## src/rtl/rv32i_pkg.sv

```systemverilog
// Shared types and constants for the RV32I writeback slice.
package rv32i_pkg;

    localparam int XLEN = 32;

    typedef enum logic [1:0] {
        WB_ALU  = 2'b00,
        WB_LOAD = 2'b01,
        WB_PC4  = 2'b10,
        WB_IMM  = 2'b11
    } wb_sel_t;

    localparam logic [2:0] F3_LB  = 3'b000;
    localparam logic [2:0] F3_LH  = 3'b001;
    localparam logic [2:0] F3_LW  = 3'b010;
    localparam logic [2:0] F3_LBU = 3'b100;
    localparam logic [2:0] F3_LHU = 3'b101;

    typedef enum logic [0:0] {
        WB_IDLE      = 1'b0,
        WB_LOAD_WAIT = 1'b1
    } wb_state_t;

endpackage

```

## src/rtl/rv32i_load_fmt.sv

```systemverilog
// Combinational load data formatter: byte/halfword lane select with sign or zero extension.
module rv32i_load_fmt
    import rv32i_pkg::*;
(
    input  logic [XLEN-1:0] word,
    input  logic [2:0]      funct3,
    input  logic [1:0]      addr_lsb,
    output logic [XLEN-1:0] data,
    output logic            illegal
);

    logic [7:0]  byte_sel;
    logic [15:0] half_sel;

    always_comb begin
        byte_sel = word[7:0];
        case (addr_lsb)
            2'd0:    byte_sel = word[7:0];
            2'd1:    byte_sel = word[15:8];
            2'd2:    byte_sel = word[23:16];
            default: byte_sel = word[31:24];
        endcase
        half_sel = addr_lsb[1] ? word[31:16] : word[15:0];
    end

    // Illegal encodings pass the raw word through so the write data is still defined.
    always_comb begin
        data    = word;
        illegal = 1'b0;
        case (funct3)
            F3_LB:   data = {{24{byte_sel[7]}}, byte_sel};
            F3_LBU:  data = {24'd0, byte_sel};
            F3_LH:   data = {{16{half_sel[15]}}, half_sel};
            F3_LHU:  data = {16'd0, half_sel};
            F3_LW:   data = word;
            default: illegal = 1'b1;
        endcase
    end

endmodule

```

## src/rtl/rv32i_wb_stage.sv

```systemverilog
// RV32I writeback stage: result select, load wait/format, registered register-file write pulse.
// Defining RV32I_WB_INSTRET_EN adds the 64-bit retired-instruction counter and its port.
//
// state        | meaning
// -------------+---------------------------------------------------------
// ST_IDLE      | ready for a new instruction; non-loads retire next cycle
// ST_LOAD_WAIT | load accepted, waiting for mem_rvalid
module rv32i_wb_stage
    import rv32i_pkg::*;
(
    input  logic            clk,
    input  logic            reset,
    input  logic            in_valid,
    output logic            in_ready,
    input  logic [4:0]      rd_reg,
    input  logic            rd_we,
    input  logic [1:0]      wb_sel,
    input  logic [XLEN-1:0] alu_result,
    input  logic [XLEN-1:0] pc_plus4,
    input  logic [XLEN-1:0] imm,
    input  logic [2:0]      load_funct3,
    input  logic [1:0]      addr_lsb,
    input  logic [XLEN-1:0] mem_rdata,
    input  logic            mem_rvalid,
    output logic            wb_enable,
    output logic [4:0]      wb_reg,
    output logic [XLEN-1:0] wb_data,
    output logic            load_err
`ifdef RV32I_WB_INSTRET_EN
    ,
    output logic [63:0]     instret
`endif
);

    localparam logic [0:0] ST_IDLE      = WB_IDLE;
    localparam logic [0:0] ST_LOAD_WAIT = WB_LOAD_WAIT;

    logic [0:0]      state;
    logic            accept;
    logic [4:0]      ld_rd;
    logic            ld_we;
    logic [2:0]      ld_f3;
    logic [1:0]      ld_lsb;
    logic [XLEN-1:0] sel_data;
    logic [XLEN-1:0] fmt_data;
    logic            fmt_illegal;

    assign in_ready = (state == ST_IDLE) && reset;
    assign accept   = in_valid && in_ready;

    always_comb begin
        case (wb_sel_t'(wb_sel))
            WB_PC4:  sel_data = pc_plus4;
            WB_IMM:  sel_data = imm;
            default: sel_data = alu_result;
        endcase
    end

    rv32i_load_fmt u_load_fmt (
        .word     (mem_rdata),
        .funct3   (ld_f3),
        .addr_lsb (ld_lsb),
        .data     (fmt_data),
        .illegal  (fmt_illegal)
    );

    always_ff @(posedge clk) begin
        if (!reset) begin
            state     <= ST_IDLE;
            wb_enable <= 1'b0;
            wb_reg    <= 5'd0;
            wb_data   <= '0;
            load_err  <= 1'b0;
            ld_rd     <= 5'd0;
            ld_we     <= 1'b0;
            ld_f3     <= 3'd0;
            ld_lsb    <= 2'd0;
        end else begin
            wb_enable <= 1'b0;
            load_err  <= 1'b0;
            if (state == ST_IDLE) begin
                if (accept) begin
                    if (wb_sel == WB_LOAD) begin
                        ld_rd  <= rd_reg;
                        ld_we  <= rd_we;
                        ld_f3  <= load_funct3;
                        ld_lsb <= addr_lsb;
                        state  <= ST_LOAD_WAIT;
                    end else begin
                        wb_reg    <= rd_reg;
                        wb_data   <= sel_data;
                        wb_enable <= rd_we && (rd_reg != 5'd0);
                    end
                end
            end else if (mem_rvalid) begin
                wb_reg    <= ld_rd;
                wb_data   <= fmt_data;
                wb_enable <= ld_we && (ld_rd != 5'd0) && !fmt_illegal;
                load_err  <= fmt_illegal;
                state     <= ST_IDLE;
            end
        end
    end

`ifdef RV32I_WB_INSTRET_EN
    logic retire;

    // Every retirement slot counts, including x0 targets and illegal loads.
    assign retire = (accept && (wb_sel != WB_LOAD)) || ((state == ST_LOAD_WAIT) && mem_rvalid);

    always_ff @(posedge clk) begin
        if (!reset) begin
            instret <= 64'd0;
        end else if (retire) begin
            instret <= instret + 64'd1;
        end
    end
`endif

endmodule
```

## config.mk

```make
export PLATFORM = ihp-sg13g2
export DESIGN_NAME = rv32i_wb_stage
export DESIGN_NICKNAME = d
export VERILOG_FILES = /design/src/rtl/rv32i_pkg.sv /design/src/rtl/rv32i_load_fmt.sv /design/src/rtl/rv32i_wb_stage.sv
export SDC_FILE = /design/constraint.sdc
export NUM_CORES = 1
export LEC_CHECK = 0
export BUFFER_PORTS_ARGS = -buffer_cell sg13g2_buf_1
export CORE_AREA = 18 18 133 136
export DETAILED_ROUTE_END_ITERATION = 8
export DIE_AREA = 0 0 151 154
export PLACE_DENSITY = 0.86
export RECOVER_POWER = 25
export REMOVE_ABC_BUFFERS = 1
export SKIP_CTS_REPAIR_TIMING = 1
export SYNTH_ARGS = -nofsm -noshare
export SYNTH_HDL_FRONTEND = slang
export SYNTH_SLANG_ARGS = --single-unit
```

## constraint.sdc

```tcl
create_clock -name clk -period 2.1 [get_ports clk]
set_input_delay 0.42 -clock clk [delete_from_list [all_inputs] [get_ports clk]]
set_output_delay 0.42 -clock clk [all_outputs]
set_load 0.005 [all_outputs]
```

# Word-level counts from Yosys, hierarchy flattened
# Index checks and enable logic that the tools add are counted.
[totals]
n_memories = 0
wordCells = 56
reg_bits = 51
rom_bits = 0
latch_bits = 0
output_inout_bits = 40
input_bits = 145
mem_bits_rw = 0
[classes]
n_mul = 0
n_shift = 0
muxes = 21
div_mod_pow = 0
n_addsub = 0
n_lt_le_gt_ge = 0
n_eq_ne = 11
n_reduce_logical = 14
n_bitwise = 1
[ops]
columns = ["cell", "count"]
rows = [
  ["2-to-1 mux 32 bit", 4],
  ["one-hot mux 32 bit (4 select lines)", 1],
  ["one-hot mux 32 bit (2 select lines)", 1],
  ["one-hot mux 8 bit (3 select lines)", 1],
  ["2-to-1 mux 5 bit", 4],
  ["2-to-1 mux 16 bit", 1],
  ["nonzero test 5 bit", 2],
  ["2-to-1 mux 1 bit", 9],
  ["AND reduction 3 bit", 3],
  ["== test 2 bit, second input constant", 3],
  ["== test 3 bit, second input constant", 2],
  ["logical AND 1 bit", 5],
  ["OR reduction 5 bit", 1],
  ["== test 2 x 1 -> 1 bit, second input constant", 2],
  ["inequality test 2 bit, second input constant", 2],
  ["== test 3 x 1 -> 1 bit, second input constant", 1],
  ["== test 3 x 2 -> 1 bit, second input constant", 1],
  ["logical NOT 3 bit", 1],
  ["logical NOT 2 bit", 1],
  ["nonzero test 2 bit", 1],
  ["inverter 1 bit", 1],
]

# Depth between registers and ports, before layout
# Gate-level depths: netlist of run 1.
[logic_depth]
depth_word = 5
ltp_mapped = 8

# Cells and area by module
# A second synthesis of run 1 with hierarchy kept.
[hier_totals]
hier_cells = 441
hier_area_um2 = 6705.6
[by_module_without_submodules]
columns = ["mod", "area_each_um2", "cells_per_inst", "seq_area_each_um2", "instances"]
rows = [
  ["rv32i_wb_stage", 5416.0, 307, 2498.4, 1],
  ["rv32i_load_fmt", 1289.7, 134, 0.0, 1],
]

# Least setup slack after synthesis of run 1
# OpenSTA, ideal clock, no wires.
[synth_timing]
path_type = "input port to flip-flop"
from = "in wb_sel[1]"
to = "reg wb_data[2]"
setup_ns = 0.138
path_slack_ns = 0.894
path_stages = 7
arrival_time_ns = 1.068
path_cell_list = "buf_4 nor2b_2 nand3b_1 buf_4 and2_1 buf_4 a221oi_1"
[synth_via]
elab_chain_len = 5
[synth_rtl]
columns = ["item", "line_no", "text"]
rows = [
  ["start, declared", "rv32i_wb_stage.sv:17", "input logic [1:0] wb_sel,"],
  ["== test 2 bit", "rv32i_wb_stage.sv:52", "case (wb_sel_t'(wb_sel))"],
  ["one-hot mux 32 bit (2 select lines)", "rv32i_wb_stage.sv:52", ""],
  ["2-to-1 mux 32 bit", "rv32i_wb_stage.sv:83", "if (wb_sel == WB_LOAD) begin"],
  ["2-to-1 mux 32 bit", "rv32i_wb_stage.sv:82", "if (accept) begin"],
  ["2-to-1 mux 32 bit", "rv32i_wb_stage.sv:81", "if (state == ST_IDLE) begin"],
  ["end signal, assigned", "rv32i_wb_stage.sv:91", "wb_data <= sel_data;"],
  ["end signal, assigned", "rv32i_wb_stage.sv:97", "wb_data <= fmt_data;"],
  ["end, declared", "rv32i_wb_stage.sv:27", "output logic [XLEN-1:0] wb_data,"],
]
# Parallel ways exist; a longest one is shown, timed or not. The select of a mux whose other input is x is not followed.
# A chain may end at the register's enable or synchronous reset.

# Worst setup path in the final report of run 1
[layout_timing]
from = "reg state"
to = "reg wb_data[8]"
[layout_via]
elab_chain_len = 5
[layout_rtl]
columns = ["item", "line_no", "text"]
rows = [
  ["start, declared", "rv32i_wb_stage.sv:38", "logic [0:0] state;"],
  ["start signal, assigned", "rv32i_wb_stage.sv:69", "state <= ST_IDLE;"],
  ["start signal, assigned", "rv32i_wb_stage.sv:88", "state <= ST_LOAD_WAIT;"],
  ["start signal, assigned", "rv32i_wb_stage.sv:100", "state <= ST_IDLE;"],
  ["inverter 1 bit (no line)", "-", ""],
  ["logical AND 1 bit", "rv32i_wb_stage.sv:48", "assign in_ready = (state == ST_IDLE) && reset;"],
  ["logical AND 1 bit", "rv32i_wb_stage.sv:49", "assign accept = in_valid && in_ready;"],
  ["nonzero test 2 bit (no line)", "-", ""],
  ["AND reduction 3 bit (no line)", "-", ""],
]
# Parallel ways exist; a longest one is shown, timed or not.

==> summary.txt, run 1 <==
Placed design
  • Detailed placement HPWL: 16,700 um
  • DP Area: 0.00855 mm2
  • Pre-CTS WS: 311 ps
  • Number of cells in the design after placement: 763
  • Final estimated routing congestion in global placement: 0.609
  • Count of buffers inserted at the top-level ports: 184

Drt
  • First DRT Iteration DRCs: 338
  • Number of detailed-routing iterations run before antenna repair: 4
  • Drc violations: 0
  • Final WL: 19,500 um
  • Vias/cell: 5.94
  • Routed Antenna Nets: 0
  • Detail-routed net length per standard cell: approximately 25 um
  • Via count: 4,617

Synthesis
  • Post-synthesis compound-gate area fraction: 28.7%
  • Top-area cell type share of the netlist area: between 30% and 40%
  • Share of synthesized area spent on multiplexers: 1.31%
  • Synthesized area per cell: between 10 and 15 um2
  • Summed instance area of the synthesized netlist: 0.00695 mm2
  • XOR/XNOR Fraction of Synth Area: 0%
  • Total of flip-flops plus latches after synthesis: 51
  • Predominant post-synthesis flop cell: sg13g2_dfrbpq_1
  • Share of synthesized area occupied by flip-flops and latches: 35.9%
  • Fraction of the mapped netlist area in simple logic gates: 24.8%
  • Synth area leader: sg13g2_dfrbpq_1
  • Leading cell types by total area after synthesis: sg13g2_dfrbpq_1 36%, sg13g2_o21ai_1 9.0%, sg13g2_a22oi_1 8.7%, sg13g2_a21oi_1 7.0%, sg13g2_nand2b_1 6.0%
  • Post-synthesis instance total: 515
  • Cell variety after synth: 32
  • Combinational family with the most area after synthesis: compound AO/OA/AOI/OAI gates
  • Yosys Warn Count: 1

CTS
  • Latest clock arrival within the worst-skew pair: 240 ps
  • Root Buffer: sg13g2_buf_4
  • Number of clock sinks: 51
  • Max clock buf depth: 2
  • H-tree Lvls: 3
  • Inserted Clock Buffers: 9
  • Clock tree from TritonCTS: built
  • Clock-pin slew on the worst setup and hold paths: 60 ps

Timing
  • Total of endpoints with negative setup slack in the final report: 0
  • Unrepaired setup endpoints after global routing: false
  • Pins over their fanout limit: 0
  • Final hold violations: 0
  • Relative slew slack: ~86%
  • Hold WS: 296 ps
  • Setup slack after layout: 455 ps
  • Period minus WS final: 1650 ps
  • Layout Skew: slightly below 10 ps
  • Peak Freq: 0.608 GHz
  • Pin slew with the least headroom to its limit: around 360 ps
  • Number of max-slew violations in the final report: 0
  • Total Negative Setup Slacks: 0 ps
  • Part of the cycle the worst path needs: a little under 80%

Floorplan
  • Standard cell core area: 0.0130 mm2
  • Chip Height: 154 um
  • Floorplan die area: 0.0233 mm2
  • Tapcell Cnt: 0
  • Effective utilization at floorplan: 53.4%
  • Die extent in x: 151 um
  • Row count: 30
  • Number of top-level pins: about 190

Setup path
  • Startpoint type of the worst setup path: flop
  • Data arrival time of the worst path: 1750 ps
  • Flop2flop setup slack: 450 ps
  • Buffering stage count on the worst path with inverters included: 3
  • Sequence of cells on the critical path: buf_1 -> nor2b_1 -> nand3b_1 -> a21oi_2 -> buf_2 -> buf_2 -> o21ai_1 -> a22oi_1
  • Maximum cell stage delay along the critical path: 260 ps
  • CP most frequent cell: sg13g2_buf_2
  • Slowest-stage cell, CP: sg13g2_a21oi_2
  • Largest driver fanout on the critical path: 8
  • Crit Path Category: flop to flop
  • Kind of cell adding the most delay to the critical path: buffers and inverters
  • Required time reported for the critical path endpoint: 2210 ps
  • Kind of end point of the critical path: flop

Global routing
  • Number of antenna violations at the first check in global routing: 0
  • Vias in the first global route: 4,599
  • Total overflow reported by the global router: 0
  • Maximum number of pins on one net before global-route repair: 9
  • All-layer global routing usage: 11.2%
  • First-pass GRT wire length: 29,700 um

Finish
  • Number of filler instances in the final layout: 725
  • Sequential cell area: 0.00250 mm2
  • Fraction of final layout cells sized beyond drive strength 1: 2.57%
  • Antenna Diode Count: 0
  • Finished Cell Area: around 0.0087 mm2
  • Flip-flop count of the largest register, all copies and words added: 32
  • Growth of design area from synthesis to finish: 25.2%
  • Multi-input gate area: approximately 0.0038 mm2
  • Core utilization of the finished layout: 66.9%
  • Final instance count without filler cells: 777
  • Fin nets: 919

Outcome
  • Run status: complete, no violations

Min path
  • Hold Path Class: flop to flop

Power
  • Power Total: 2.11 mW
  • Maximum VDD drop: 3.94 mV
  • Leakage: 298 nW
  • Pwr dens: 242 mW/mm2

Job
  • Number of max-capacitance violations reported: 0
kinds of logic after synthesis:
| group | count (synthesis) |
|---|---|
| mux | 5 |
| buf+inv | 60 |
| compound gates | 198 |
| other cells | 1 |
| flops | 51 |
| simple gates | 200 |
area by class of cell:
cell class	count	area share, %
clock buffers	9	1.50
clock inverters	5	0.313
flip-flops and latches	51	28.7
inverters	9	0.646
tie cells	51	4.25
multi-input cells	403	43.8
repair buffers	249	20.8
layout by cell type (no fill, tap or decap), types with 3 or more instances in the layout:
cell type and instances:
sg13g2_nand2_1 45, sg13g2_buf_4 9, sg13g2_nor2_1 36, sg13g2_nand4_1 4, sg13g2_dfrbpq_1 51, sg13g2_and3_1 3
sg13g2_inv_1 12, sg13g2_nor3_1 14, sg13g2_mux2_1 5, sg13g2_buf_1 247, sg13g2_nand3_1 15, sg13g2_a22oi_1 56
sg13g2_tiehi 51, sg13g2_nor2b_1 23, sg13g2_nand2b_1 46, sg13g2_a221oi_1 16, sg13g2_o21ai_1 69, sg13g2_a21oi_1 54
where the power goes:
part	internal [mW]	total [mW]	switching, mW
Sequential	1.37	1.39	0.0196
Clock	0.166	0.393	0.227
Combinational	0.141	0.329	0.188
Total	1.67	2.11	0.435
synth_stat cells, types with 2 or more instances:
cell	count
sg13g2_nand2_1	45
sg13g2_a221oi_1	16
sg13g2_nor2_2	2
sg13g2_nand3_1	15
sg13g2_nor3_1	14
sg13g2_nand4_1	4
sg13g2_or2_1	2
sg13g2_o21ai_1	69
sg13g2_buf_8	8
sg13g2_a21oi_2	2
sg13g2_mux2_1	5
sg13g2_buf_1	19
sg13g2_nor2b_1	22
sg13g2_nand3b_1	2
sg13g2_buf_2	18
sg13g2_nor4_1	2
sg13g2_and2_1	2
sg13g2_a22oi_1	56
sg13g2_a21oi_1	54
sg13g2_nor2b_2	3
sg13g2_inv_1	7
sg13g2_nand2b_1	46
sg13g2_buf_4	6
sg13g2_dfrbpq_1	51
sg13g2_and3_1	3
sg13g2_nor2_1	36
worst reg2reg max path, delay by kind of cell, from the launching register on:
family / cells / stage delay, ps
compound gates: 3 / 420
buf+inv: 3 / 490
flops: 1 / 210
simple gates: 2 / 400
path summary, 6_finish.rpt:
check                   from  depth (start not counted)         end
setup / recovery       state                          8  wb_data[8]
setup reg to reg       state                          8  wb_data[8]
hold / removal    wb_data[5]                          2  wb_data[5]
hold reg to reg   wb_data[5]                          2  wb_data[5]
per-layer routing:
layer   GRT usage [%]  up-vias  share of wire, %  wire length [um]
Metal5              0        -                 0                 0
Metal4          0.173        0               5.7              1120
Metal3           16.9      189                43              8440
Metal2           28.9     2075                51              9950
Metal1              -     2353                 -                 -
(Power assumes the default switching activity.)
==> run 2, diff against run 1 <==
--- a/config.mk
+++ b/config.mk
@@ -6,10 +6,10 @@
 export NUM_CORES = 1
 export LEC_CHECK = 0
 export BUFFER_PORTS_ARGS = -buffer_cell sg13g2_buf_1
-export CORE_AREA = 18 18 133 136
+export CORE_AREA = 18 18 142 145
 export DETAILED_ROUTE_END_ITERATION = 8
-export DIE_AREA = 0 0 151 154
-export PLACE_DENSITY = 0.86
+export DIE_AREA = 0 0 160 163
+export PLACE_DENSITY = 0.79
 export RECOVER_POWER = 25
 export REMOVE_ABC_BUFFERS = 1
 export SKIP_CTS_REPAIR_TIMING = 1
==> constraint.sdc (replaced) <==
create_clock -name clk -period 1.4 [get_ports clk]
set_input_delay 0.28 -clock clk [delete_from_list [all_inputs] [get_ports clk]]
set_output_delay 0.28 -clock clk [all_outputs]
set_load 0.005 [all_outputs]
==> run 2 against run 1 <==
Effect of this change:
- largest cell class unchanged
- worst hold slack got worse by 88 ps
- critical path type unchanged
- cell area rose by 1.8%
- setup slack got worse by 330 ps
- highest routed layer unchanged
- maximum frequency rose by 29%
- total power rose by 51%
- critical path depth fell by 1
==> summary.txt, run 2 (synthesis results as in run 1) <==
Floorplan
  • Effective utilization at floorplan: 45.2%
  • Number of top-level pins: 185
  • Chip Height: 163 um
  • Die extent in x: approximately 160 um
  • Row count: 33
  • Floorplan die area: 0.0261 mm2
  • Tapcell Cnt: 0
  • Standard cell core area: 0.0154 mm2

Placed design
  • Detailed placement HPWL: about 17,000 um
  • Final estimated routing congestion in global placement: 0.574
  • Number of cells in the design after placement: 774
  • Pre-CTS WS: 41.2 ps
  • Count of buffers inserted at the top-level ports: 184

Global routing
  • Maximum number of pins on one net before global-route repair: 9
  • Vias in the first global route: 4,534
  • Total overflow reported by the global router: 0
  • Number of antenna violations at the first check in global routing: 0
  • First-pass GRT wire length: 30,100 um
  • All-layer global routing usage: between 10 and 15%

Finish
  • Fraction of final layout cells sized beyond drive strength 1: about 4%
  • Number of filler instances in the final layout: 906
  • Commonest non-fill, non-tap cells in the layout: 247 x sg13g2_buf_1, 69 x sg13g2_o21ai_1, 56 x sg13g2_a22oi_1, 54 x sg13g2_a21oi_1
  • Growth of design area from synthesis to finish: 27.5%
  • Final instance count without filler cells: 788
  • Antenna Diode Count: 0
  • Core utilization of the finished layout: a little under three fifths
  • Most common library cell in the layout ignoring fill and taps: sg13g2_buf_1
  • Fin nets: 930
  • Flip-flop count of the largest register, all copies and words added: 32

Min path
  • Hold Path Class: primary input to flop
  • Start point of the worst min-delay path: load_funct3[2]

Drt
  • Drc violations: 0
  • First DRT Iteration DRCs: 273
  • Detail-routed net length per standard cell: about 26 um
  • Number of detailed-routing iterations run before antenna repair: 4
  • Routed Antenna Nets: 0
  • Final WL: 20,200 um
  • Via count: about 4,600
  • Vias/cell: ~5.8

CTS
  • Latest clock arrival within the worst-skew pair: 240 ps
  • Number of clock sinks: 51
  • Max clock buf depth: 2
  • Inserted Clock Buffers: 9
  • Clock tree from TritonCTS: built
  • H-tree Lvls: 3
  • Root Buffer: sg13g2_buf_4
  • Clock-pin slew on the worst setup and hold paths: about 50 ps

Power
  • Power Total: 3.18 mW
  • Pwr dens: roughly 360 mW/mm2
  • Leakage: 439 nW
  • Maximum VDD drop: 6.89 mV

Timing
  • Unrepaired setup endpoints after global routing: false
  • Final hold violations: 0
  • Setup slack after layout: 122 ps
  • Layout Skew: 9.34 ps
  • Part of the cycle the worst path needs: 91.3%
  • Number of max-slew violations in the final report: 0
  • Peak Freq: 0.782 GHz
  • Period minus WS final: 1280 ps
  • Pin slew with the least headroom to its limit: 269 ps
  • Total of endpoints with negative setup slack in the final report: 0
  • Total Negative Setup Slacks: 0 ps
  • Pins over their fanout limit: 0
  • Relative slew slack: 89.3%

Setup path
  • Timing startpoint of the critical path: ld_lsb[1]
  • Largest driver fanout on the critical path: 8
  • Startpoint type of the worst setup path: flop
  • Kind of end point of the critical path: flop
  • Crit Path Category: flop to flop
  • Worst R2R Start: ld_lsb[1]
  • Required time reported for the critical path endpoint: ~1500 ps
  • Data arrival time of the worst path: between 1000 and 1500 ps

Job
  • Number of max-capacitance violations reported: 0

Outcome
  • Run status: complete, no violations
run 2: final timing paths:
| kind | end | slack, ps | depth (start not counted) |
|---|---|---|---|
| setup / recovery | wb_data[16] | 120 | 7 |
| hold / removal | ld_f3[2] | 210 | 3 |
| setup reg to reg | wb_data[16] | 120 | 7 |
| hold reg to reg | wb_data[7] | 300 | 2 |
run 2: final cells by class:
type | instances | area [um2] | area share [%]
inverters | 9 | 56.2 | 0.635
flip-flops and latches | 51 | 2500 | 28.2
multi-input cells | 403 | 3810 | 43.0
clock inverters | 5 | 27.2 | 0.307
tie cells | 51 | 370 | 4.18
clock buffers | 9 | 131 | 1.47
repair buffers | 260 | 1970 | 22.2
run 2: where the power goes:
| group | switching [mW] | internal (mW) | total, mW |
|---|---|---|---|
| Combinational | 0.287 | 0.226 | 0.513 |
| Sequential | 0.0306 | 2.05 | 2.08 |
| Clock | 0.341 | 0.248 | 0.590 |
| Total | 0.659 | 2.52 | 3.18 |
run 2: critical path, stage by stage, from the launching register on:
cell and delay [ps]:
sg13g2_dfrbpq_1 230, sg13g2_buf_1 160, sg13g2_mux2_1 210, sg13g2_nand3_1 70, sg13g2_a21oi_2 70, sg13g2_nor2_2 180
sg13g2_buf_2 180, sg13g2_a22oi_1 70
run 2: per-layer routing:
layer	global-route usage [%]	vias up	routed length (um)	share of wire (%)
Metal5	0	-	0	0
Metal3	14.4	176	8220	41
Metal4	0.497	0	1110	5.5
Metal1	-	2376	-	-
Metal2	27.4	2056	10900	54
run 2: stage by stage:
stage / hold WS [ps] / cell area [um2]
after CTS: 201 / 8860
after global routing: 190 / 8860
after floorplan: 270 / 6740
after detailed placement: 284 / 8700
final: 208 / 8860
after global placement: 275 / 8700
==> run 3, diff against run 2 <==
--- a/config.mk
+++ b/config.mk
@@ -5,11 +5,12 @@
 export SDC_FILE = /design/constraint.sdc
 export NUM_CORES = 1
 export LEC_CHECK = 0
+export ABC_AREA = 1
 export BUFFER_PORTS_ARGS = -buffer_cell sg13g2_buf_1
-export CORE_AREA = 18 18 142 145
+export CORE_AREA = 18 18 143 146
 export DETAILED_ROUTE_END_ITERATION = 8
-export DIE_AREA = 0 0 160 163
-export PLACE_DENSITY = 0.79
+export DIE_AREA = 0 0 161 164
+export PLACE_DENSITY = 0.78
 export RECOVER_POWER = 25
 export REMOVE_ABC_BUFFERS = 1
 export SKIP_CTS_REPAIR_TIMING = 1
==> run 3 against run 2 <==
Effect of this change:
- first-iteration DRC count up 13%
- clock skew down 3.7 ps
- maximum frequency up 5.3%
- count of clock-buffer cells in the layout unchanged
- sequential share of layout area down 0.30 points
- combinational power up 15%
- global-route usage down 0.086 points
- register-to-register slack better by 60 ps
- sequential power about the same
- synthesized cell count up 7.2%
- worst hold slack better by 20 ps
- setup slack better by 65 ps
==> summary.txt, run 3 <==
Outcome
  • Run status: complete, no violations

Floorplan
  • Chip Height: 164 um
  • Number of top-level pins: roughly 190
  • Row count: 33
  • Effective utilization at floorplan: a little under half
  • Floorplan die area: ~0.026 mm2
  • Standard cell core area: 0.0155 mm2
  • Die extent in x: around 160 um
  • Tapcell Cnt: 0

Min path
  • Hold Path Class: primary input to flop

Finish
  • Multi-input gate area: 0.00376 mm2
  • Flip-flop count of the largest register, all copies and words added: 32
  • Sequential cell area: 0.00250 mm2
  • Fin nets: roughly 970
  • Core utilization of the finished layout: 57.8%
  • Fraction of final layout cells sized beyond drive strength 1: 9.89%
  • Most common library cell in the layout ignoring fill and taps: sg13g2_buf_1
  • Commonest non-fill, non-tap cells in the layout: 239 x sg13g2_buf_1, 114 x sg13g2_nand2_1, 73 x sg13g2_a21oi_1, 63 x sg13g2_o21ai_1, 52 x sg13g2_nand3_1
  • Growth of design area from synthesis to finish: 27.9%
  • Antenna Diode Count: 0
  • Number of filler instances in the final layout: a little over 900

Power
  • Leakage: 444 nW
  • Maximum VDD drop: 5.00 mV
  • Pwr dens: 366 mW/mm2

Setup path
  • Largest driver fanout on the critical path: 8
  • Kind of end point of the critical path: flop
  • R2r endpoint: wb_data[2]
  • Timing startpoint of the critical path: ld_f3[1]
  • Required time reported for the critical path endpoint: 1510 ps
  • Worst setup endpoint: wb_data[2]
  • Data arrival time of the worst path: 1330 ps
  • Startpoint type of the worst setup path: flop
  • Register-to-Register Path Depth: 8
  • Worst R2R Start: ld_f3[1]
  • Flop2flop setup slack: 190 ps
  • Crit Path Category: flop to flop

Global routing
  • Maximum number of pins on one net before global-route repair: 9
  • All-layer global routing usage: 10.0%
  • Total overflow reported by the global router: 0
  • First-pass GRT wire length: 30,100 um
  • Vias in the first global route: roughly 4,500
  • Number of antenna violations at the first check in global routing: 0

Timing
  • Period minus WS final: 1210 ps
  • Pin slew with the least headroom to its limit: 204 ps
  • Pins over their fanout limit: 0
  • Unrepaired setup endpoints after global routing: false
  • Number of max-slew violations in the final report: 0
  • Total Negative Setup Slacks: 0 ps
  • Total of endpoints with negative setup slack in the final report: 0
  • Part of the cycle the worst path needs: 86.7%
  • Relative slew slack: 91.9%
  • Final hold violations: 0
  • Layout Skew: 5.68 ps
  • Peak Freq: 0.824 GHz

Drt
  • First DRT Iteration DRCs: a little over 300
  • Vias/cell: 5.42
  • Metal4 routed wirelength: 833 um
  • Routed wl Metal3: 8970 um
  • Final WL: 19,900 um
  • Detail-routed net length per standard cell: approximately 24 um
  • Drc violations: 0
  • Via count: approximately 4,500
  • Length of routed wiring on Metal2: 10,100 um
  • Number of detailed-routing iterations run before antenna repair: 5
  • Routed Antenna Nets: 0

Synthesis
  • Top-area cell type share of the netlist area: 35.7%
  • Share of synthesized area spent on multiplexers: 0%
  • Summed instance area of the synthesized netlist: around 0.007 mm2
  • Most instantiated cells after synthesis: 114 x sg13g2_nand2_1, 73 x sg13g2_a21oi_1, 63 x sg13g2_o21ai_1
  • Predominant post-synthesis flop cell: sg13g2_dfrbpq_1
  • Most repeated cell in the gate-level netlist after synthesis: sg13g2_nand2_1
  • Cell variety after synth: 24
  • Leading cell types by total area after synthesis: sg13g2_dfrbpq_1 36%, sg13g2_nand2_1 12%, sg13g2_a21oi_1 9.5%, sg13g2_o21ai_1 8.2%, sg13g2_nand3_1 6.7%
  • Synthesized area per cell: 12.7 um2
  • XOR/XNOR Fraction of Synth Area: less than 1%
  • Post-synthesis compound-gate area fraction: 25.0%
  • Combinational family with the most area after synthesis: simple AND/OR/NAND/NOR gates
  • Synth area leader: sg13g2_dfrbpq_1
  • Post-synthesis instance total: 552
  • Fraction of the mapped netlist area in simple logic gates: 28.4%
  • Yosys Warn Count: 1
  • Total of flip-flops plus latches after synthesis: between 50 and 60
  • Share of synthesized area occupied by flip-flops and latches: between 30% and 40%

CTS
  • H-tree Lvls: 3
  • Max clock buf depth: 2
  • Inserted Clock Buffers: 9
  • Clock tree from TritonCTS: built
  • Clock-pin slew on the worst setup and hold paths: approximately 50 ps
  • Number of clock sinks: 51
  • Latest clock arrival within the worst-skew pair: 240 ps
  • Root Buffer: sg13g2_buf_4

Placed design
  • Detailed placement HPWL: 17,100 um
  • Final estimated routing congestion in global placement: approximately 0.56
  • Count of buffers inserted at the top-level ports: 184

Job
  • Number of max-capacitance violations reported: 0
[run 3: cell types whose count changed after synthesis, moves of 6 or more]
cell / delta
sg13g2_a22oi_1: -35
sg13g2_nand3_1: +37
sg13g2_nand2_1: +69
sg13g2_nand2b_1: -44
sg13g2_nor2_1: -23
sg13g2_o21ai_1: -6
sg13g2_a21oi_2: +18
sg13g2_a221oi_1: -16
sg13g2_nand2_2: +26
sg13g2_nor3_1: -7
sg13g2_buf_2: -8
sg13g2_inv_1: +28
sg13g2_a21oi_1: +19
[run 3: layer usage]
layer	track usage [%]	share of wire, %
Metal2	25.1	51
Metal3	16.0	45
Metal4	0.212	4.2
Metal5	0	0
[run 3: worst max-delay path: stages (launching register included)]
cell	delay (ps)
sg13g2_dfrbpq_1	210
sg13g2_buf_1	170
sg13g2_nor2_2	80
sg13g2_buf_1	140
sg13g2_nor2_1	200
sg13g2_nand2_1	100
sg13g2_nand3_1	70
sg13g2_nand2_1	60
sg13g2_a21oi_1	70
[run 3: layout make-up]
cell class,count,area share (%)
clock inverters,5,0.304
inverters,42,2.90
multi-input cells,416,41.9
clock buffers,9,1.46
tie cells,51,4.13
flip-flops and latches,51,27.9
repair buffers,255,21.4
[run 3: through the flow]
step                hold WS, ps  instance area, um2  power (mW)  setup slack (ps)  cells
floorplan                   272                6880        2.42              -291    560
global placement            277                8800        2.69               142    815
detailed placement          282                8800        2.72               118    815
CTS                         212                8960        3.30               187    829
global route                219                8960        3.43              74.8    829
finish                      228                8960        3.28               187    829
[run 3: cells by family after synthesis]
logic type      count (synthesis)
buf+inv                        84
xor+xnor                        1
other cells                     1
compound gates                177
simple gates                  238
flops                          51
[run 3: worst min path at each step]
stage	to	start	cells past startpoint	slack, ps
after floorplan	wb_reg[2]	wb_reg[2]	2	270
after global placement	wb_reg[4]	wb_reg[4]	2	280
after detailed placement	wb_reg[3]	wb_reg[3]	2	280
after CTS	ld_we	rd_we	3	210
after global routing	ld_rd[1]	rd_reg[1]	3	220
final	ld_we	rd_we	3	230
[run 3: power by group]
group / internal (mW) / switching, mW
registers: 2.07 / 0.0319
clock network: 0.248 / 0.340
logic: 0.242 / 0.349
